The PDK used here is ASAP7 with modified .lib files: the timing, capacitance and power values were changed, while the .lef, .gds and wire RC files are unchanged. All results below are for the modified .lib, and differ from what the original PDK gives.

[src/rtl/decision_trail.sv]
`default_nettype none
// ============================================================================
// Module   : decision_trail
// Brief    : Decision trail stack with chronological backtracking and flip.
//            Optional TRAIL_STATS_EN adds saturating decision/backtrack counts.
// Revision : 1.0
// ============================================================================
module decision_trail #(
    parameter int VAR_NUM    = 8,
    parameter int DEPTH      = 8,
    parameter int ADDR_WIDTH = 3
) (
    input  logic                  clock,
    input  logic                  reset,
    input  logic                  start,
    input  logic                  conflict,
    output logic                  decision_en,
    input  logic [VAR_NUM-1:0]    var_in,
    input  logic                  assignment_in,
    input  logic                  decision_finish,
    output logic                  bt_valid,
    output logic [VAR_NUM-1:0]    bt_var,
    output logic                  flip_valid,
    output logic [VAR_NUM-1:0]    flip_var,
    output logic                  flip_value,
    output logic [ADDR_WIDTH:0]   level,
    output logic                  busy,
    output logic                  sat,
    output logic                  unsat,
`ifdef TRAIL_STATS_EN
    output logic [15:0]           decision_count,
    output logic [15:0]           backtrack_count,
`endif
    output logic                  overflow
);

    localparam logic [2:0] c_st_idle = 3'd0;
    localparam logic [2:0] c_st_req  = 3'd1;
    localparam logic [2:0] c_st_bt   = 3'd2;
    localparam logic [2:0] c_st_flip = 3'd3;
    localparam logic [2:0] c_st_done = 3'd4;

    localparam logic [ADDR_WIDTH:0] c_depth = (ADDR_WIDTH+1)'(DEPTH);

    logic [2:0]              r_state;
    logic [2:0]              w_next_state;

    logic [VAR_NUM-1:0]      r_tr_var  [DEPTH];
    logic                    r_tr_val  [DEPTH];
    logic                    r_tr_flip [DEPTH];
    logic [ADDR_WIDTH:0]     r_level;

    logic                    r_decision_en;
    logic                    r_bt_valid;
    logic [VAR_NUM-1:0]      r_bt_var;
    logic                    r_flip_valid;
    logic [VAR_NUM-1:0]      r_flip_var;
    logic                    r_flip_value;
    logic                    r_sat;
    logic                    r_unsat;
    logic                    r_overflow;

    logic [ADDR_WIDTH-1:0]   w_top_idx;
    logic [ADDR_WIDTH-1:0]   w_push_idx;
    logic [VAR_NUM-1:0]      w_top_var;
    logic                    w_top_val;
    logic                    w_top_flip;
    logic                    w_level_zero;
    logic                    w_level_full;
    logic                    w_var_zero;

    logic                    w_push;
    logic                    w_set_sat;
    logic                    w_set_ovf;
    logic                    w_set_unsat;
    logic                    w_bt_fire;
    logic                    w_pop;
    logic                    w_flip_fire;

    // Top of trail is entry level-1; index is only consumed when level != 0.
    assign w_top_idx    = ADDR_WIDTH'(r_level - 1'b1);
    assign w_push_idx   = r_level[ADDR_WIDTH-1:0];
    assign w_top_var    = r_tr_var[w_top_idx];
    assign w_top_val    = r_tr_val[w_top_idx];
    assign w_top_flip   = r_tr_flip[w_top_idx];
    assign w_level_zero = (r_level == '0);
    assign w_level_full = (r_level == c_depth);
    assign w_var_zero   = (var_in == '0);

    always_ff @(posedge clock or negedge reset) begin
        if (!reset) begin
            r_state <= c_st_idle;
        end else begin
            r_state <= w_next_state;
        end
    end

    always_comb begin
        w_next_state = r_state;
        case (r_state)
            c_st_idle: begin
                if (conflict) begin
                    w_next_state = c_st_bt;
                end else if (start) begin
                    w_next_state = c_st_req;
                end
            end
            c_st_req: begin
                if (conflict) begin
                    w_next_state = c_st_bt;
                end else if (decision_finish) begin
                    if (w_var_zero || w_level_full) begin
                        w_next_state = c_st_done;
                    end else begin
                        w_next_state = c_st_idle;
                    end
                end
            end
            c_st_bt: begin
                if (w_level_zero) begin
                    w_next_state = c_st_done;
                end else if (!w_top_flip) begin
                    w_next_state = c_st_flip;
                end
            end
            c_st_flip: w_next_state = c_st_idle;
            c_st_done: w_next_state = c_st_done;
            default:   w_next_state = c_st_idle;
        endcase
    end

    always_comb begin
        w_push      = 1'b0;
        w_set_sat   = 1'b0;
        w_set_ovf   = 1'b0;
        w_set_unsat = 1'b0;
        w_bt_fire   = 1'b0;
        w_pop       = 1'b0;
        w_flip_fire = 1'b0;
        case (r_state)
            c_st_req: begin
                // A conflict in the same cycle discards the returned decision.
                if (!conflict && decision_finish) begin
                    w_set_sat = w_var_zero;
                    w_set_ovf = !w_var_zero && w_level_full;
                    w_push    = !w_var_zero && !w_level_full;
                end
            end
            c_st_bt: begin
                w_set_unsat = w_level_zero;
                w_bt_fire   = !w_level_zero;
                w_pop       = !w_level_zero && w_top_flip;
            end
            c_st_flip: w_flip_fire = 1'b1;
            default: ;
        endcase
    end

    always_ff @(posedge clock or negedge reset) begin
        if (!reset) begin
            for (int i = 0; i < DEPTH; i++) begin
                r_tr_var[i]  <= '0;
                r_tr_val[i]  <= 1'b0;
                r_tr_flip[i] <= 1'b0;
            end
            r_level       <= '0;
            r_decision_en <= 1'b0;
            r_bt_valid    <= 1'b0;
            r_bt_var      <= '0;
            r_flip_valid  <= 1'b0;
            r_flip_var    <= '0;
            r_flip_value  <= 1'b0;
            r_sat         <= 1'b0;
            r_unsat       <= 1'b0;
            r_overflow    <= 1'b0;
        end else begin
            r_decision_en <= (w_next_state == c_st_req);
            r_bt_valid    <= w_bt_fire;
            r_bt_var      <= w_bt_fire ? w_top_var : '0;
            r_flip_valid  <= w_flip_fire;
            r_flip_var    <= w_flip_fire ? w_top_var : '0;
            r_flip_value  <= w_flip_fire ? ~w_top_val : 1'b0;

            if (w_push) begin
                r_tr_var[w_push_idx]  <= var_in;
                r_tr_val[w_push_idx]  <= assignment_in;
                r_tr_flip[w_push_idx] <= 1'b0;
                r_level               <= r_level + 1'b1;
            end
            if (w_pop) begin
                r_level <= r_level - 1'b1;
            end
            if (w_flip_fire) begin
                r_tr_val[w_top_idx]  <= ~w_top_val;
                r_tr_flip[w_top_idx] <= 1'b1;
            end

            if (w_set_sat) begin
                r_sat <= 1'b1;
            end
            if (w_set_unsat) begin
                r_unsat <= 1'b1;
            end
            if (w_set_ovf) begin
                r_overflow <= 1'b1;
            end
        end
    end

`ifdef TRAIL_STATS_EN
    logic [15:0] r_decision_count;
    logic [15:0] r_backtrack_count;

    always_ff @(posedge clock or negedge reset) begin
        if (!reset) begin
            r_decision_count  <= '0;
            r_backtrack_count <= '0;
        end else begin
            if (w_push && (r_decision_count != 16'hFFFF)) begin
                r_decision_count <= r_decision_count + 16'd1;
            end
            if (w_bt_fire && (r_backtrack_count != 16'hFFFF)) begin
                r_backtrack_count <= r_backtrack_count + 16'd1;
            end
        end
    end

    assign decision_count  = r_decision_count;
    assign backtrack_count = r_backtrack_count;
`endif

    assign decision_en = r_decision_en;
    assign bt_valid    = r_bt_valid;
    assign bt_var      = r_bt_var;
    assign flip_valid  = r_flip_valid;
    assign flip_var    = r_flip_var;
    assign flip_value  = r_flip_value;
    assign level       = r_level;
    assign busy        = (r_state != c_st_idle);
    assign sat         = r_sat;
    assign unsat       = r_unsat;
    assign overflow    = r_overflow;

endmodule
`default_nettype wire

[config.mk]
export PLATFORM = asap7
export DESIGN_NAME = decision_trail
export DESIGN_NICKNAME = d
export VERILOG_FILES = /design/src/rtl/decision_trail.sv
export SDC_FILE = /design/constraint.sdc
export NUM_CORES = 1
export LEC_CHECK = 0
export ABC_AREA = 1
export BC_NLDM_LIB_FILES = /design/modified/asap7sc7p5t_AO_RVT_FF_nldm_211120.lib /design/modified/asap7sc7p5t_INVBUF_RVT_FF_nldm_220122.lib /design/modified/asap7sc7p5t_OA_RVT_FF_nldm_211120.lib /design/modified/asap7sc7p5t_SIMPLE_RVT_FF_nldm_211120.lib /design/modified/asap7sc7p5t_SEQ_RVT_FF_nldm_220123.lib
export BUFFER_PORTS_ARGS = -buffer_cell BUFx3_ASAP7_75t_R
export CAP_MARGIN = 20
export CORE_MARGIN = 2
export CORE_UTILIZATION = 35
export CORNER = BC
export DETAILED_ROUTE_END_ITERATION = 10
export PLACE_DENSITY_LB_ADDON = 0.05
export SLEW_MARGIN = 15
export SYNTH_ARGS = -nofsm -noshare
export SYNTH_HDL_FRONTEND = slang
export SYNTH_SLANG_ARGS = --single-unit
[constraint.sdc]
# times in ps, capacitances in fF
create_clock -name clock -period 250 [get_ports clock]
set_input_delay 25 -clock clock [delete_from_list [all_inputs] [get_ports clock]]
set_output_delay 25 -clock clock [all_outputs]
set_load 2 [all_outputs]
[asap7_excerpts/config.mk]
# From asap7/config.mk (excerpt)
# A value set with ?= is a default, which the design's own settings replace.
export DONT_USE_CELLS          = *x1p*_ASAP7* *xp*_ASAP7*
export DONT_USE_CELLS          += SDF* ICG*
export IO_PLACER_H             ?= M4
export IO_PLACER_V             ?= M5
export PLACE_DENSITY ?= 0.60
export MIN_ROUTING_LAYER       ?= M2
export MIN_CLK_ROUTING_LAYER   ?= M4
export MAX_ROUTING_LAYER       ?= M7
[asap7_excerpts/tech.lef]
# From asap7/lef/asap7_tech_1x_201209.lef (excerpt)
LAYER M1
  TYPE ROUTING ;
  DIRECTION VERTICAL ;
  PITCH 0.036 ;
  WIDTH 0.018 ;
END M1
LAYER M2
  TYPE ROUTING ;
  DIRECTION HORIZONTAL ;
  WIDTH 0.018 ;
  PITCH 0.045 0.036 ;
END M2
LAYER M3
  TYPE ROUTING ;
  DIRECTION VERTICAL ;
  PITCH 0.036 ;
  WIDTH 0.018 ;
END M3
LAYER M4
  TYPE ROUTING ;
  DIRECTION HORIZONTAL ;
  PITCH 0.048 ;
  WIDTH 0.024 ;
END M4
LAYER M5
  TYPE ROUTING ;
  DIRECTION VERTICAL ;
  PITCH 0.048 ;
  WIDTH 0.024 ;
END M5
LAYER M6
  TYPE ROUTING ;
  DIRECTION HORIZONTAL ;
  PITCH 0.064 ;
  WIDTH 0.032 ;
END M6
LAYER M7
  TYPE ROUTING ;
  DIRECTION VERTICAL ;
  PITCH 0.064 ;
  WIDTH 0.032 ;
  TYPE ROUTING ;
  DIRECTION VERTICAL ;
END M7
# From asap7/lef/asap7sc7p5t_28_R_1x_220121a.lef (excerpt)
SITE asap7sc7p5t
  CLASS CORE ;
  SIZE 0.054 BY 0.270 ;
END asap7sc7p5t
[asap7_excerpts/setRC.tcl]
# From asap7/setRC.tcl (excerpt)
# Resistance in kohm and capacitance in fF, per um of wire. Final timing uses extracted values instead.
set_layer_rc -layer M2 -resistance 4.62311E-02 -capacitance 1.84542E-01
set_layer_rc -layer M3 -resistance 3.63251E-02 -capacitance 1.53955E-01
set_layer_rc -layer M4 -resistance 2.03083E-02 -capacitance 1.89434E-01
set_layer_rc -layer M5 -resistance 1.93005E-02 -capacitance 1.71593E-01
set_layer_rc -layer M6 -resistance 1.18619E-02 -capacitance 1.76146E-01
set_layer_rc -layer M7 -resistance 1.25311E-02 -capacitance 1.47030E-01
set_wire_rc -signal -resistance 3.23151E-02 -capacitance 1.73323E-01
set_wire_rc -clock -resistance 5.13971E-02 -capacitance 1.44549E-01
[asap7_excerpts/modified/cells.lib]
/* modified .lib: these are not the original PDK's values */
/* An excerpt, not the whole library; the values are the modified ones that the flow read. It holds,
   for a selection of cell families, the type with the most instances after synthesis. It also
   covers part of the worst setup path after synthesis. Some of that path's arcs have their delay
   table, with only the index points near the path's slews and loads. Further tables are examples,
   with their first few index points only. All files have the units and conditions of the first.
   Other cells, attributes and tables are omitted. */
/* /design/modified/asap7sc7p5t_AO_RVT_FF_nldm_211120.lib (modified) */
library (asap7sc7p5t_AO_RVT_FF_nldm_211120) {
  delay_model : table_lookup;
  capacitive_load_unit (1,ff);
  leakage_power_unit : "1pW";
  time_unit : "1ps";
  voltage_unit : "1V";
  input_threshold_pct_fall : 50;
  input_threshold_pct_rise : 50;
  nom_voltage : 0.77;
  output_threshold_pct_fall : 50;
  output_threshold_pct_rise : 50;
  slew_lower_threshold_pct_fall : 10;
  slew_lower_threshold_pct_rise : 10;
  slew_upper_threshold_pct_fall : 90;
  slew_upper_threshold_pct_rise : 90;
  lu_table_template (delay_template_7x7_x1) {
    variable_1 : input_net_transition;
    variable_2 : total_output_net_capacitance;
  }
  power_lut_template (power_template_7x7_x1) {
    variable_1 : input_transition_time;
    variable_2 : total_output_net_capacitance;
  }
  cell (AOI21x1_ASAP7_75t_R) {
    area : 0.11664;
    leakage_power () {
      value : 44.4359;
    }
    pin (Y) {
      direction : output;
      function : "(!A1 * !B) + (!A2 * !B)";
      max_capacitance : 23.04;
      timing () {
        related_pin : "A1";
        timing_sense : negative_unate;
        timing_type : combinational;
        cell_rise (delay_template_7x7_x1) {
          index_1 ("5, 10, 20");
          index_2 ("0.36, 0.72, 1.44");
          values ( \
            "7.57954, 8.89555, 11.403", \
            "8.7736, 10.2366, 12.7875", \
            "10.4073, 12.0919, 15.0994" \
          );
        }
      }
      internal_power () {
        related_pin : "B";
        when : "(!A1 * !A2)";
        rise_power (power_template_7x7_x1) {
          index_1 ("5, 10, 20");
          index_2 ("0.36, 0.72, 1.44");
          values ( \
            "0.207872, 0.210932, 0.214113", \
            "0.204374, 0.206072, 0.209067", \
            "0.207091, 0.207698, 0.208788" \
          );
        }
      }
    }
    pin (A1) {
      direction : input;
      capacitance : 0.917445;
      rise_capacitance : 0.905227;
      fall_capacitance : 0.917445;
    }
    pin (A2) {
      direction : input;
      capacitance : 0.80643;
      rise_capacitance : 0.805742;
      fall_capacitance : 0.80643;
    }
    pin (B) {
      direction : input;
      capacitance : 0.918799;
      rise_capacitance : 0.918799;
      fall_capacitance : 0.916956;
    }
  }
}
/* /design/modified/asap7sc7p5t_INVBUF_RVT_FF_nldm_220122.lib (modified) */
library (asap7sc7p5t_INVBUF_RVT_FF_nldm_211120) {
  lu_table_template (delay_template_7x7_x1) {
    variable_1 : input_net_transition;
    variable_2 : total_output_net_capacitance;
  }
  cell (BUFx2_ASAP7_75t_R) {
    area : 0.0729;
    leakage_power () {
      value : 58.2757;
    }
    pin (Y) {
      direction : output;
      function : "A";
      max_capacitance : 92.16;
    }
    pin (A) {
      direction : input;
      capacitance : 0.386618;
      rise_capacitance : 0.386618;
      fall_capacitance : 0.386393;
    }
  }
  cell (BUFx6f_ASAP7_75t_R) {
    area : 0.1458;
    pin (Y) {
      direction : output;
      function : "A";
      max_capacitance : 184.32;
      timing () {
        related_pin : "A";
        timing_sense : positive_unate;
        timing_type : combinational;
        cell_rise (delay_template_7x7_x1) {
          index_1 ("5, 10, 20");
          index_2 ("5.76, 11.52");
          values ( \
            "18.6735, 22.9329", \
            "20.9457, 25.1681", \
            "24.6501, 28.8908" \
          );
        }
      }
    }
    pin (A) {
      direction : input;
      capacitance : 0.893217;
      rise_capacitance : 0.893217;
      fall_capacitance : 0.890845;
    }
  }
  cell (INVx1_ASAP7_75t_R) {
    area : 0.04374;
    leakage_power () {
      value : 17.2866;
    }
    pin (Y) {
      direction : output;
      function : "!A";
      max_capacitance : 46.08;
    }
    pin (A) {
      direction : input;
      capacitance : 0.533298;
      rise_capacitance : 0.533269;
      fall_capacitance : 0.533298;
    }
  }
  cell (INVx3_ASAP7_75t_R) {
    area : 0.0729;
    pin (Y) {
      direction : output;
      function : "!A";
      max_capacitance : 92.16;
      timing () {
        related_pin : "A";
        timing_sense : negative_unate;
        timing_type : combinational;
        cell_fall (delay_template_7x7_x1) {
          index_1 ("5, 10, 20");
          index_2 ("2.88, 5.76, 11.52");
          values ( \
            "4.53849, 6.52338, 10.4729", \
            "5.69672, 7.91907, 11.8228", \
            "7.24859, 10.1811, 14.7067" \
          );
        }
      }
    }
    pin (A) {
      direction : input;
      capacitance : 1.52837;
      rise_capacitance : 1.52776;
      fall_capacitance : 1.52837;
    }
  }
}
/* /design/modified/asap7sc7p5t_OA_RVT_FF_nldm_211120.lib (modified) */
library (asap7sc7p5t_OA_RVT_FF_nldm_211120) {
  lu_table_template (delay_template_7x7_x1) {
    variable_1 : input_net_transition;
    variable_2 : total_output_net_capacitance;
  }
  cell (OA21x2_ASAP7_75t_R) {
    area : 0.10206;
    leakage_power () {
      value : 88.7947;
    }
    pin (Y) {
      direction : output;
      function : "(A1 * B) + (A2 * B)";
      max_capacitance : 92.16;
      timing () {
        related_pin : "A1";
        timing_sense : positive_unate;
        timing_type : combinational;
        cell_rise (delay_template_7x7_x1) {
          index_1 ("5, 10, 20");
          index_2 ("1.44, 2.88");
          values ( \
            "18.3049, 21.2666", \
            "20.0153, 22.9777", \
            "23.2947, 26.2266" \
          );
        }
      }
    }
    pin (A1) {
      direction : input;
      capacitance : 0.562705;
      rise_capacitance : 0.555209;
      fall_capacitance : 0.562705;
    }
    pin (A2) {
      direction : input;
      capacitance : 0.590126;
      rise_capacitance : 0.590126;
      fall_capacitance : 0.590063;
    }
    pin (B) {
      direction : input;
      capacitance : 0.579052;
      rise_capacitance : 0.579052;
      fall_capacitance : 0.572619;
    }
  }
}
/* /design/modified/asap7sc7p5t_SIMPLE_RVT_FF_nldm_211120.lib (modified) */
library (asap7sc7p5t_SIMPLE_RVT_FF_nldm_250407) {
  lu_table_template (delay_template_7x7) {
    variable_1 : input_net_transition;
    variable_2 : total_output_net_capacitance;
  }
  power_lut_template (power_template_7x7) {
    variable_1 : input_transition_time;
    variable_2 : total_output_net_capacitance;
  }
  cell (AND3x1_ASAP7_75t_R) {
    area : 0.08748;
    cell_leakage_power : 30.3067;
    leakage_power () {
      value : 30.3067;
    }
    pin (Y) {
      direction : output;
      function : "(A * B * C)";
      max_capacitance : 46.08;
      timing () {
        related_pin : "A";
        timing_sense : positive_unate;
        timing_type : combinational;
        cell_rise (delay_template_7x7) {
          index_1 ("10, 20");
          index_2 ("0.72, 1.44, 2.88, 5.76");
          values ( \
            "15.062, 17.3167, 21.1821, 28.1477", \
            "17.2665, 19.533, 23.4106, 30.3722" \
          );
        }
      }
    }
    pin (A) {
      direction : input;
      capacitance : 0.633722;
      rise_capacitance : 0.632849;
      fall_capacitance : 0.633722;
    }
    pin (B) {
      direction : input;
      capacitance : 0.594074;
      rise_capacitance : 0.594074;
      fall_capacitance : 0.583238;
    }
    pin (C) {
      direction : input;
      capacitance : 0.626054;
      rise_capacitance : 0.626054;
      fall_capacitance : 0.614474;
    }
  }
  cell (NAND2x1_ASAP7_75t_R) {
    area : 0.08748;
    cell_leakage_power : 38.7021;
    leakage_power () {
      value : 38.7021;
    }
    pin (Y) {
      direction : output;
      function : "(!A) + (!B)";
      max_capacitance : 46.08;
      timing () {
        related_pin : "A";
        timing_sense : negative_unate;
        timing_type : combinational;
        cell_rise (delay_template_7x7) {
          index_1 ("5, 10, 20");
          index_2 ("0.72, 1.44, 2.88");
          values ( \
            "11.1671, 14.0504, 19.655", \
            "13.5273, 16.4278, 22.0706", \
            "17.7038, 21.1549, 27.0202" \
          );
        }
      }
    }
    pin (A) {
      direction : input;
      capacitance : 0.927923;
      rise_capacitance : 0.927923;
      fall_capacitance : 0.898967;
    }
    pin (B) {
      direction : input;
      capacitance : 0.929273;
      rise_capacitance : 0.927888;
      fall_capacitance : 0.929273;
    }
  }
  cell (NOR2x1_ASAP7_75t_R) {
    area : 0.08748;
    cell_leakage_power : 39.9094;
    leakage_power () {
      value : 39.9094;
    }
    pin (Y) {
      direction : output;
      function : "(!A * !B)";
      max_capacitance : 46.08;
      timing () {
        related_pin : "B";
        timing_sense : negative_unate;
        timing_type : combinational;
        cell_fall (delay_template_7x7) {
          index_1 ("10, 20");
          index_2 ("0.72, 1.44");
          values ( \
            "6.24249, 7.98364", \
            "7.75306, 10.0553" \
          );
        }
      }
      internal_power () {
        related_pin : "B";
        rise_power (power_template_7x7) {
          index_1 ("5, 10");
          index_2 ("0.72, 1.44, 2.88");
          values ( \
            "0.483705, 0.494883, 0.503874", \
            "0.471276, 0.480547, 0.492764" \
          );
        }
      }
    }
    pin (A) {
      direction : input;
      capacitance : 0.729925;
      rise_capacitance : 0.705343;
      fall_capacitance : 0.729925;
    }
    pin (B) {
      direction : input;
      capacitance : 0.739807;
      rise_capacitance : 0.739807;
      fall_capacitance : 0.738494;
    }
  }
  cell (NOR2x2_ASAP7_75t_R) {
    area : 0.1458;
    pin (Y) {
      direction : output;
      function : "(!A * !B)";
      max_capacitance : 92.16;
      timing () {
        related_pin : "B";
        timing_sense : negative_unate;
        timing_type : combinational;
        cell_fall (delay_template_7x7) {
          index_1 ("10, 20");
          index_2 ("1.44, 2.88");
          values ( \
            "6.34221, 8.08432", \
            "7.86279, 10.1666" \
          );
        }
      }
    }
    pin (A) {
      direction : input;
      capacitance : 1.41257;
      rise_capacitance : 1.36598;
      fall_capacitance : 1.41257;
    }
    pin (B) {
      direction : input;
      capacitance : 1.49181;
      rise_capacitance : 1.49181;
      fall_capacitance : 1.48898;
    }
  }
  cell (OR4x1_ASAP7_75t_R) {
    area : 0.10206;
    cell_leakage_power : 32.7792;
    leakage_power () {
      value : 32.7792;
    }
    pin (Y) {
      direction : output;
      function : "(A) + (B) + (C) + (D)";
      max_capacitance : 46.08;
      timing () {
        related_pin : "A";
        timing_sense : positive_unate;
        timing_type : combinational;
        cell_rise (delay_template_7x7) {
          index_1 ("5, 10, 20");
          index_2 ("0.72, 1.44, 2.88");
          values ( \
            "8.05528, 9.71848, 12.8377", \
            "9.20624, 10.8714, 13.9998", \
            "10.7928, 12.4912, 15.6462" \
          );
        }
      }
    }
    pin (A) {
      direction : input;
      capacitance : 0.499267;
      rise_capacitance : 0.499267;
      fall_capacitance : 0.498089;
    }
    pin (B) {
      direction : input;
      capacitance : 0.46637;
      rise_capacitance : 0.457629;
      fall_capacitance : 0.46637;
    }
    pin (C) {
      direction : input;
      capacitance : 0.465374;
      rise_capacitance : 0.455746;
      fall_capacitance : 0.465374;
    }
    pin (D) {
      direction : input;
      capacitance : 0.479137;
      rise_capacitance : 0.468669;
      fall_capacitance : 0.479137;
    }
  }
  cell (TIEHIx1_ASAP7_75t_R) {
    area : 0.04374;
    cell_leakage_power : 0.743768;
    leakage_power () {
      value : 0.743768;
    }
    pin (H) {
      direction : output;
      function : "1";
    }
  }
  cell (XOR2x2_ASAP7_75t_R) {
    area : 0.16038;
    cell_leakage_power : 138.794;
    leakage_power () {
      value : 138.794;
    }
    pin (Y) {
      direction : output;
      function : "(A * !B) + (!A * B)";
      max_capacitance : 92.16;
      timing () {
        related_pin : "A";
        timing_sense : non_unate;
        timing_type : combinational;
        cell_rise (delay_template_7x7) {
          index_1 ("5, 10");
          index_2 ("1.44, 2.88");
          values ( \
            "21.3585, 23.7489", \
            "22.7152, 25.1094" \
          );
        }
      }
    }
    pin (A) {
      direction : input;
      capacitance : 0.836494;
      rise_capacitance : 0.771724;
      fall_capacitance : 0.836494;
    }
    pin (B) {
      direction : input;
      capacitance : 0.908662;
      rise_capacitance : 0.908662;
      fall_capacitance : 0.903168;
    }
  }
}
/* /design/modified/asap7sc7p5t_SEQ_RVT_FF_nldm_220123.lib (modified) */
library (asap7sc7p5t_SEQ_RVT_FF_nldm_220123) {
  lu_table_template (delay_template_7x7) {
    variable_1 : input_net_transition;
    variable_2 : total_output_net_capacitance;
  }
  power_lut_template (passive_power_template_7x1) {
    variable_1 : input_transition_time;
  }
  cell (DFFASRHQNx1_ASAP7_75t_R) {
    area : 0.37908;
    leakage_power () {
      value : 87.7087;
    }
    pin (QN) {
      direction : output;
      function : "IQN";
      max_capacitance : 46.08;
      timing () {
        related_pin : "CLK";
        timing_sense : non_unate;
        timing_type : rising_edge;
        cell_rise (delay_template_7x7) {
          index_1 ("5, 10");
          index_2 ("0.72, 1.44");
          values ( \
            "43.2244, 47.3567", \
            "44.997, 49.1412" \
          );
        }
      }
    }
    pin (CLK) {
      direction : input;
      capacitance : 0.4629;
      rise_capacitance : 0.4629;
      fall_capacitance : 0.462721;
      internal_power () {
        when : "(!D * !RESETN * !SETN * !QN)";
        rise_power (passive_power_template_7x1) {
          index_1 ("5, 10");
          values ( \
            "0.264255, 0.260431" \
          );
        }
      }
    }
    pin (D) {
      direction : input;
      capacitance : 0.573555;
      rise_capacitance : 0.573555;
      fall_capacitance : 0.57087;
    }
    pin (RESETN) {
      direction : input;
      capacitance : 0.738676;
      rise_capacitance : 0.738676;
      fall_capacitance : 0.736279;
    }
    pin (SETN) {
      direction : input;
      capacitance : 1.0713;
      rise_capacitance : 1.06914;
      fall_capacitance : 1.0713;
    }
    ff (IQN,IQNN) {
      clear : "!SETN";
      clocked_on : "CLK";
      next_state : "!D";
      preset : "!RESETN";
    }
  }
}
(results with the modified .lib)
== Cells and area after synthesis, for the excerpt's cell types ==
{| class="wikitable"
|+ Instances and area
! library cell !! number !! total area (µm²)
|-
| NOR2x1 || 148 || 12.947
|-
| INVx1 || 144 || 6.299
|-
| DFFASRHQNx1 || 110 || 41.699
|-
| AND3x1 || 75 || 6.561
|-
| AOI21x1 || 68 || 7.932
|-
| BUFx2 || 12 || 0.875
|-
| NAND2x1 || 9 || 0.787
|-
| OA21x2 || 6 || 0.612
|-
| BUFx6f || 5 || 0.729
|-
| XOR2x2 || 4 || 0.642
|-
| NOR2x2 || 4 || 0.583
|-
| OR4x1 || 2 || 0.204
|-
| INVx3 || 2 || 0.146
|-
| TIEHIx1 || 1 || 0.044
|-
| types not in the excerpt (15) || 101 || 13.107
|-
| all cells || 691 || 93.166
|}

== Cell delays on the worst setup path before layout ==
Ideal clock, no wire load.

* Kind: reg-to-reg
* Clock arrival at the launching flip-flop: 0.0 ps

{| class="wikitable"
|+ Arc by arc
! library cell !! arc !! edges !! input slew (ps) !! load (fF) !! arc delay (ps)
|-
| DFFASRHQNx1 || CLK -> QN || rise -> rise || 0.0 || 0.89 || 42.4
|-
| BUFx6f || A -> Y || rise -> rise || 17.1 || 6.29 || 24.0
|-
| INVx3 || A -> Y || rise -> fall || 14.3 || 4.61 || 7.9
|-
| NOR2x2 || B -> Y || fall -> rise || 9.7 || 2.89 || 8.4
|-
| AND3x1 || A -> Y || rise -> rise || 11.2 || 2.27 || 19.8
|-
| NOR2x2 || A -> Y || rise -> fall || 15.8 || 2.93 || 10.5
|-
| INVx2 || A -> Y || fall -> rise || 11.9 || 3.44 || 8.6
|-
| NOR2x2 || B -> Y || rise -> fall || 11.3 || 2.51 || 7.9
|-
| BUFx12f || A -> Y || fall -> fall || 13.0 || 15.54 || 25.4
|-
| INVx2 || A -> Y || fall -> rise || 16.6 || 5.18 || 12.1
|-
| NOR2x1 || B -> Y || rise -> fall || 16.5 || 0.73 || 7.2
|-
| NOR2x1 || A -> Y || fall -> rise || 12.4 || 0.77 || 7.6
|-
| XOR2x2 || A -> Y || rise -> rise || 9.0 || 0.57 || 21.0
|}

* Arrival time: 202.9 ps
* Required time: 232.9 ps
* Setup slack: 30.0 ps

(results with the modified .lib)
==> out/metrics.cfg <==
[synthesis]
netlist_area_um2=93.2
yosysTopAreaCellShare_pct=44.8
synthTopCellsByArea=DFFASRHQNx1 (45%), NOR2x1 (14%), AOI21x1 (8.5%), AND3x1 (7.0%), INVx1 (6.8%)
yosysSeqAreaShare_pct=44.8
yosysUniqueCellTypes=29
avgSynthCellArea_um2=0.135
syn_inst=691
yosys.area.top_type=DFFASRHQNx1
synth_warnings=1
synth-seq-cells=110

[floorplanning]
die_h_um=20.3
die_area_um2=413
initial_core_util_pct=36.0
dieWidth_um=20.3
rows=59
ios=42
core-area_um2=259

[drt]
num_vias=6299
routed-wl-m3_um=1040
ant_nets=0
first_pass_iters=4
dr.max_layer_used=M5
routedWlPerCell_um=2.18
routed_wl_um=2180
wl_m4_um=111
drc=0
wl_m2_um=994
avgViaCountPerCell=6.31
drt-initial-drc-count=158

[final_layout]
nets=890
diodes=0
final_common_cell=NOR2x1
mostFrequentLayoutCells=NOR2x1 (148), INVx1 (144), DFFASRHQNx1 (110), TIEHIx1 (110), AND3x1 (75)
layout-drive-gt1-share_pct=17.3
area_growth_pct=17.5
final_util_pct=42.3

[timing]
fin_skew_ps=5.76
max_slew_margin_pct=65.8
tightest_slew_ps=109
fmax_mhz=4110
hold_viol=0
setup_viol=0
slew_violations=0
tns_ps=0
min_period_ps=243
rsz0062_at_grt=no
timing.final.crit_share_pct=97.2
fin_ws_ps=6.96

[placement]
dp_hpwl_um=1610
routabilityCongestion=0.555
dpl_worst_slack_ps=13.3
port_buffers=41

[clocking]
cts_post_setup_buffers_inserted=0
cts_made_buffers=9
path_clk_slew_ps=34
root_buffer=BUFx4
htreeDepth=3
cts_tree=built
clock_sinks=110
clockBufferDepth=2
clk_latency_ps=75

[critical_path]
regToRegSetupSlack_ps=7
critPathMaxStageDelay_ps=61
path_class=flip-flop to flip-flop
path_max_fanout=25
timing.rr.start=level[0]
start_kind=flip-flop
cp.required_ps=312
cp-end-kind=flip-flop
slowest_stage=DFFASRHQNx1
cp_cell_sequence=BUFx6f, XOR2x2, NOR2x1, NOR2x1, NOR2x1, NOR2x1, NOR2x1, NOR2x1, XOR2x2
crit_path_frequent_cell=NOR2x1
crit_arrival_ps=305
critPathLaunch=level[0]

[run_status]
status=finished clean

[grt]
grt_pass1_vias=5821
grt_max_degree=26
globalRouteTotalUtil_pct=6.45
grt_pass1_wl_um=3340
grt_overflow=0

[pwr]
peakVddDrop_uv=2260
p_per_area_nw_per_um2=8160
p_leak_uw=0.0351

[worst_hold_path]
hold_path_class=primary input to flip-flop
hold_path.startpoint=conflict

[flow_run]
cap_violations=0

metal layers:
metal  global-route usage [%]  up-vias
M4                       1.43       28
M7                          0        -
M6                          0        0
M3                       12.7      195
M2                       16.3     3680
M1                          -     2396
M5                      0.967        0
layout make-up:
type                    count  area (um2)
clock inverters             5        1.39
fillers                  1425         149
multi-input cells         398        41.3
clock buffers              11        1.79
repair buffers             96        8.34
flip-flops and latches    110        41.7
well taps                 118        3.44
tie cells                 110        4.81
inverters                 151        6.74
state kept, by name (all words and copies together) (netlist names):
signal and count:
r_tr_flip 8, sat 1, level 4, r_tr_var 64, r_state 3, overflow 1
bt_valid 1, r_tr_val 8, bt_var 8, decision_en 1, unsat 1, flip_value 1
flip_var 8, flip_valid 1
metrics by stage:
| step | area [um2] | power [uW] | hold WS [ps] | std cells |
|---|---|---|---|---|
| 2_1_floorplan | 97.9 | 490 | 5.22 | 800 |
| 3_3_place_gp | 104 | 528 | 39.1 | 955 |
| 3_5_place_dp | 104 | 529 | 38.5 | 955 |
| 4_1_cts | 109 | 904 | 1.94 | 999 |
| 5_1_grt | 110 | 931 | 0.362 | 999 |
| 6_report | 110 | 894 | 5.46 | 999 |
cells by family after synthesis:
logic type / after synthesis / share of synthesized area [%]
XOR/XNOR: 5 / 0.861
AND/OR/NAND/NOR: 278 / 28.8
flip-flops: 110 / 44.8
buffers and inverters: 182 / 10.9
AO/OA/AOI/OAI: 115 / 14.7
other: 1 / 0.0469
worst paths after layout:
kind	to	cells past startpoint
max in group asynchronous	r_tr_var[63]	4
worst min-delay path	r_state[2]	6
min in group asynchronous	bt_var[3]	4
worst min register to register	r_tr_flip[7]	1
worst max register to register	level[0]	9
worst max-delay path	level[0]	9
synthesized netlist by cell type, drive strengths merged:
cell	number
AND2	10
AND3	75
AO21	13
AO32	1
AOI21	68
AOI211	2
AOI22	19
BUF	31
DFFASRHQN	110
INV	151
NAND2	14
NOR2	152
NOR3	25
OA21	6
OA22	2
OAI21	4
OR4	2
TIEHI	1
XNOR2	1
XOR2	4
what timing repair did:
item / CTS / global route
setup endpoints to repair: 0 / 1
hold buffers: 28 / 0
gates resized for setup: 0 / 1
endpoints found under the hold margin: 94 / 0
where the power goes:
group	switching (uW)	total [uW]	internal, uW
combinational	97.9	138	40.0
clock	231	371	140
sequential	4.67	385	380
worst max-delay path: cells and delay by family, from the launching register on:
family / cells / cell delay [ps]
AND/OR/NAND/NOR: 6 / 68
flip-flops: 1 / 61
XOR/XNOR: 2 / 59
buffers and inverters: 1 / 38
Note: power is estimated with default switching activity, not from simulation.
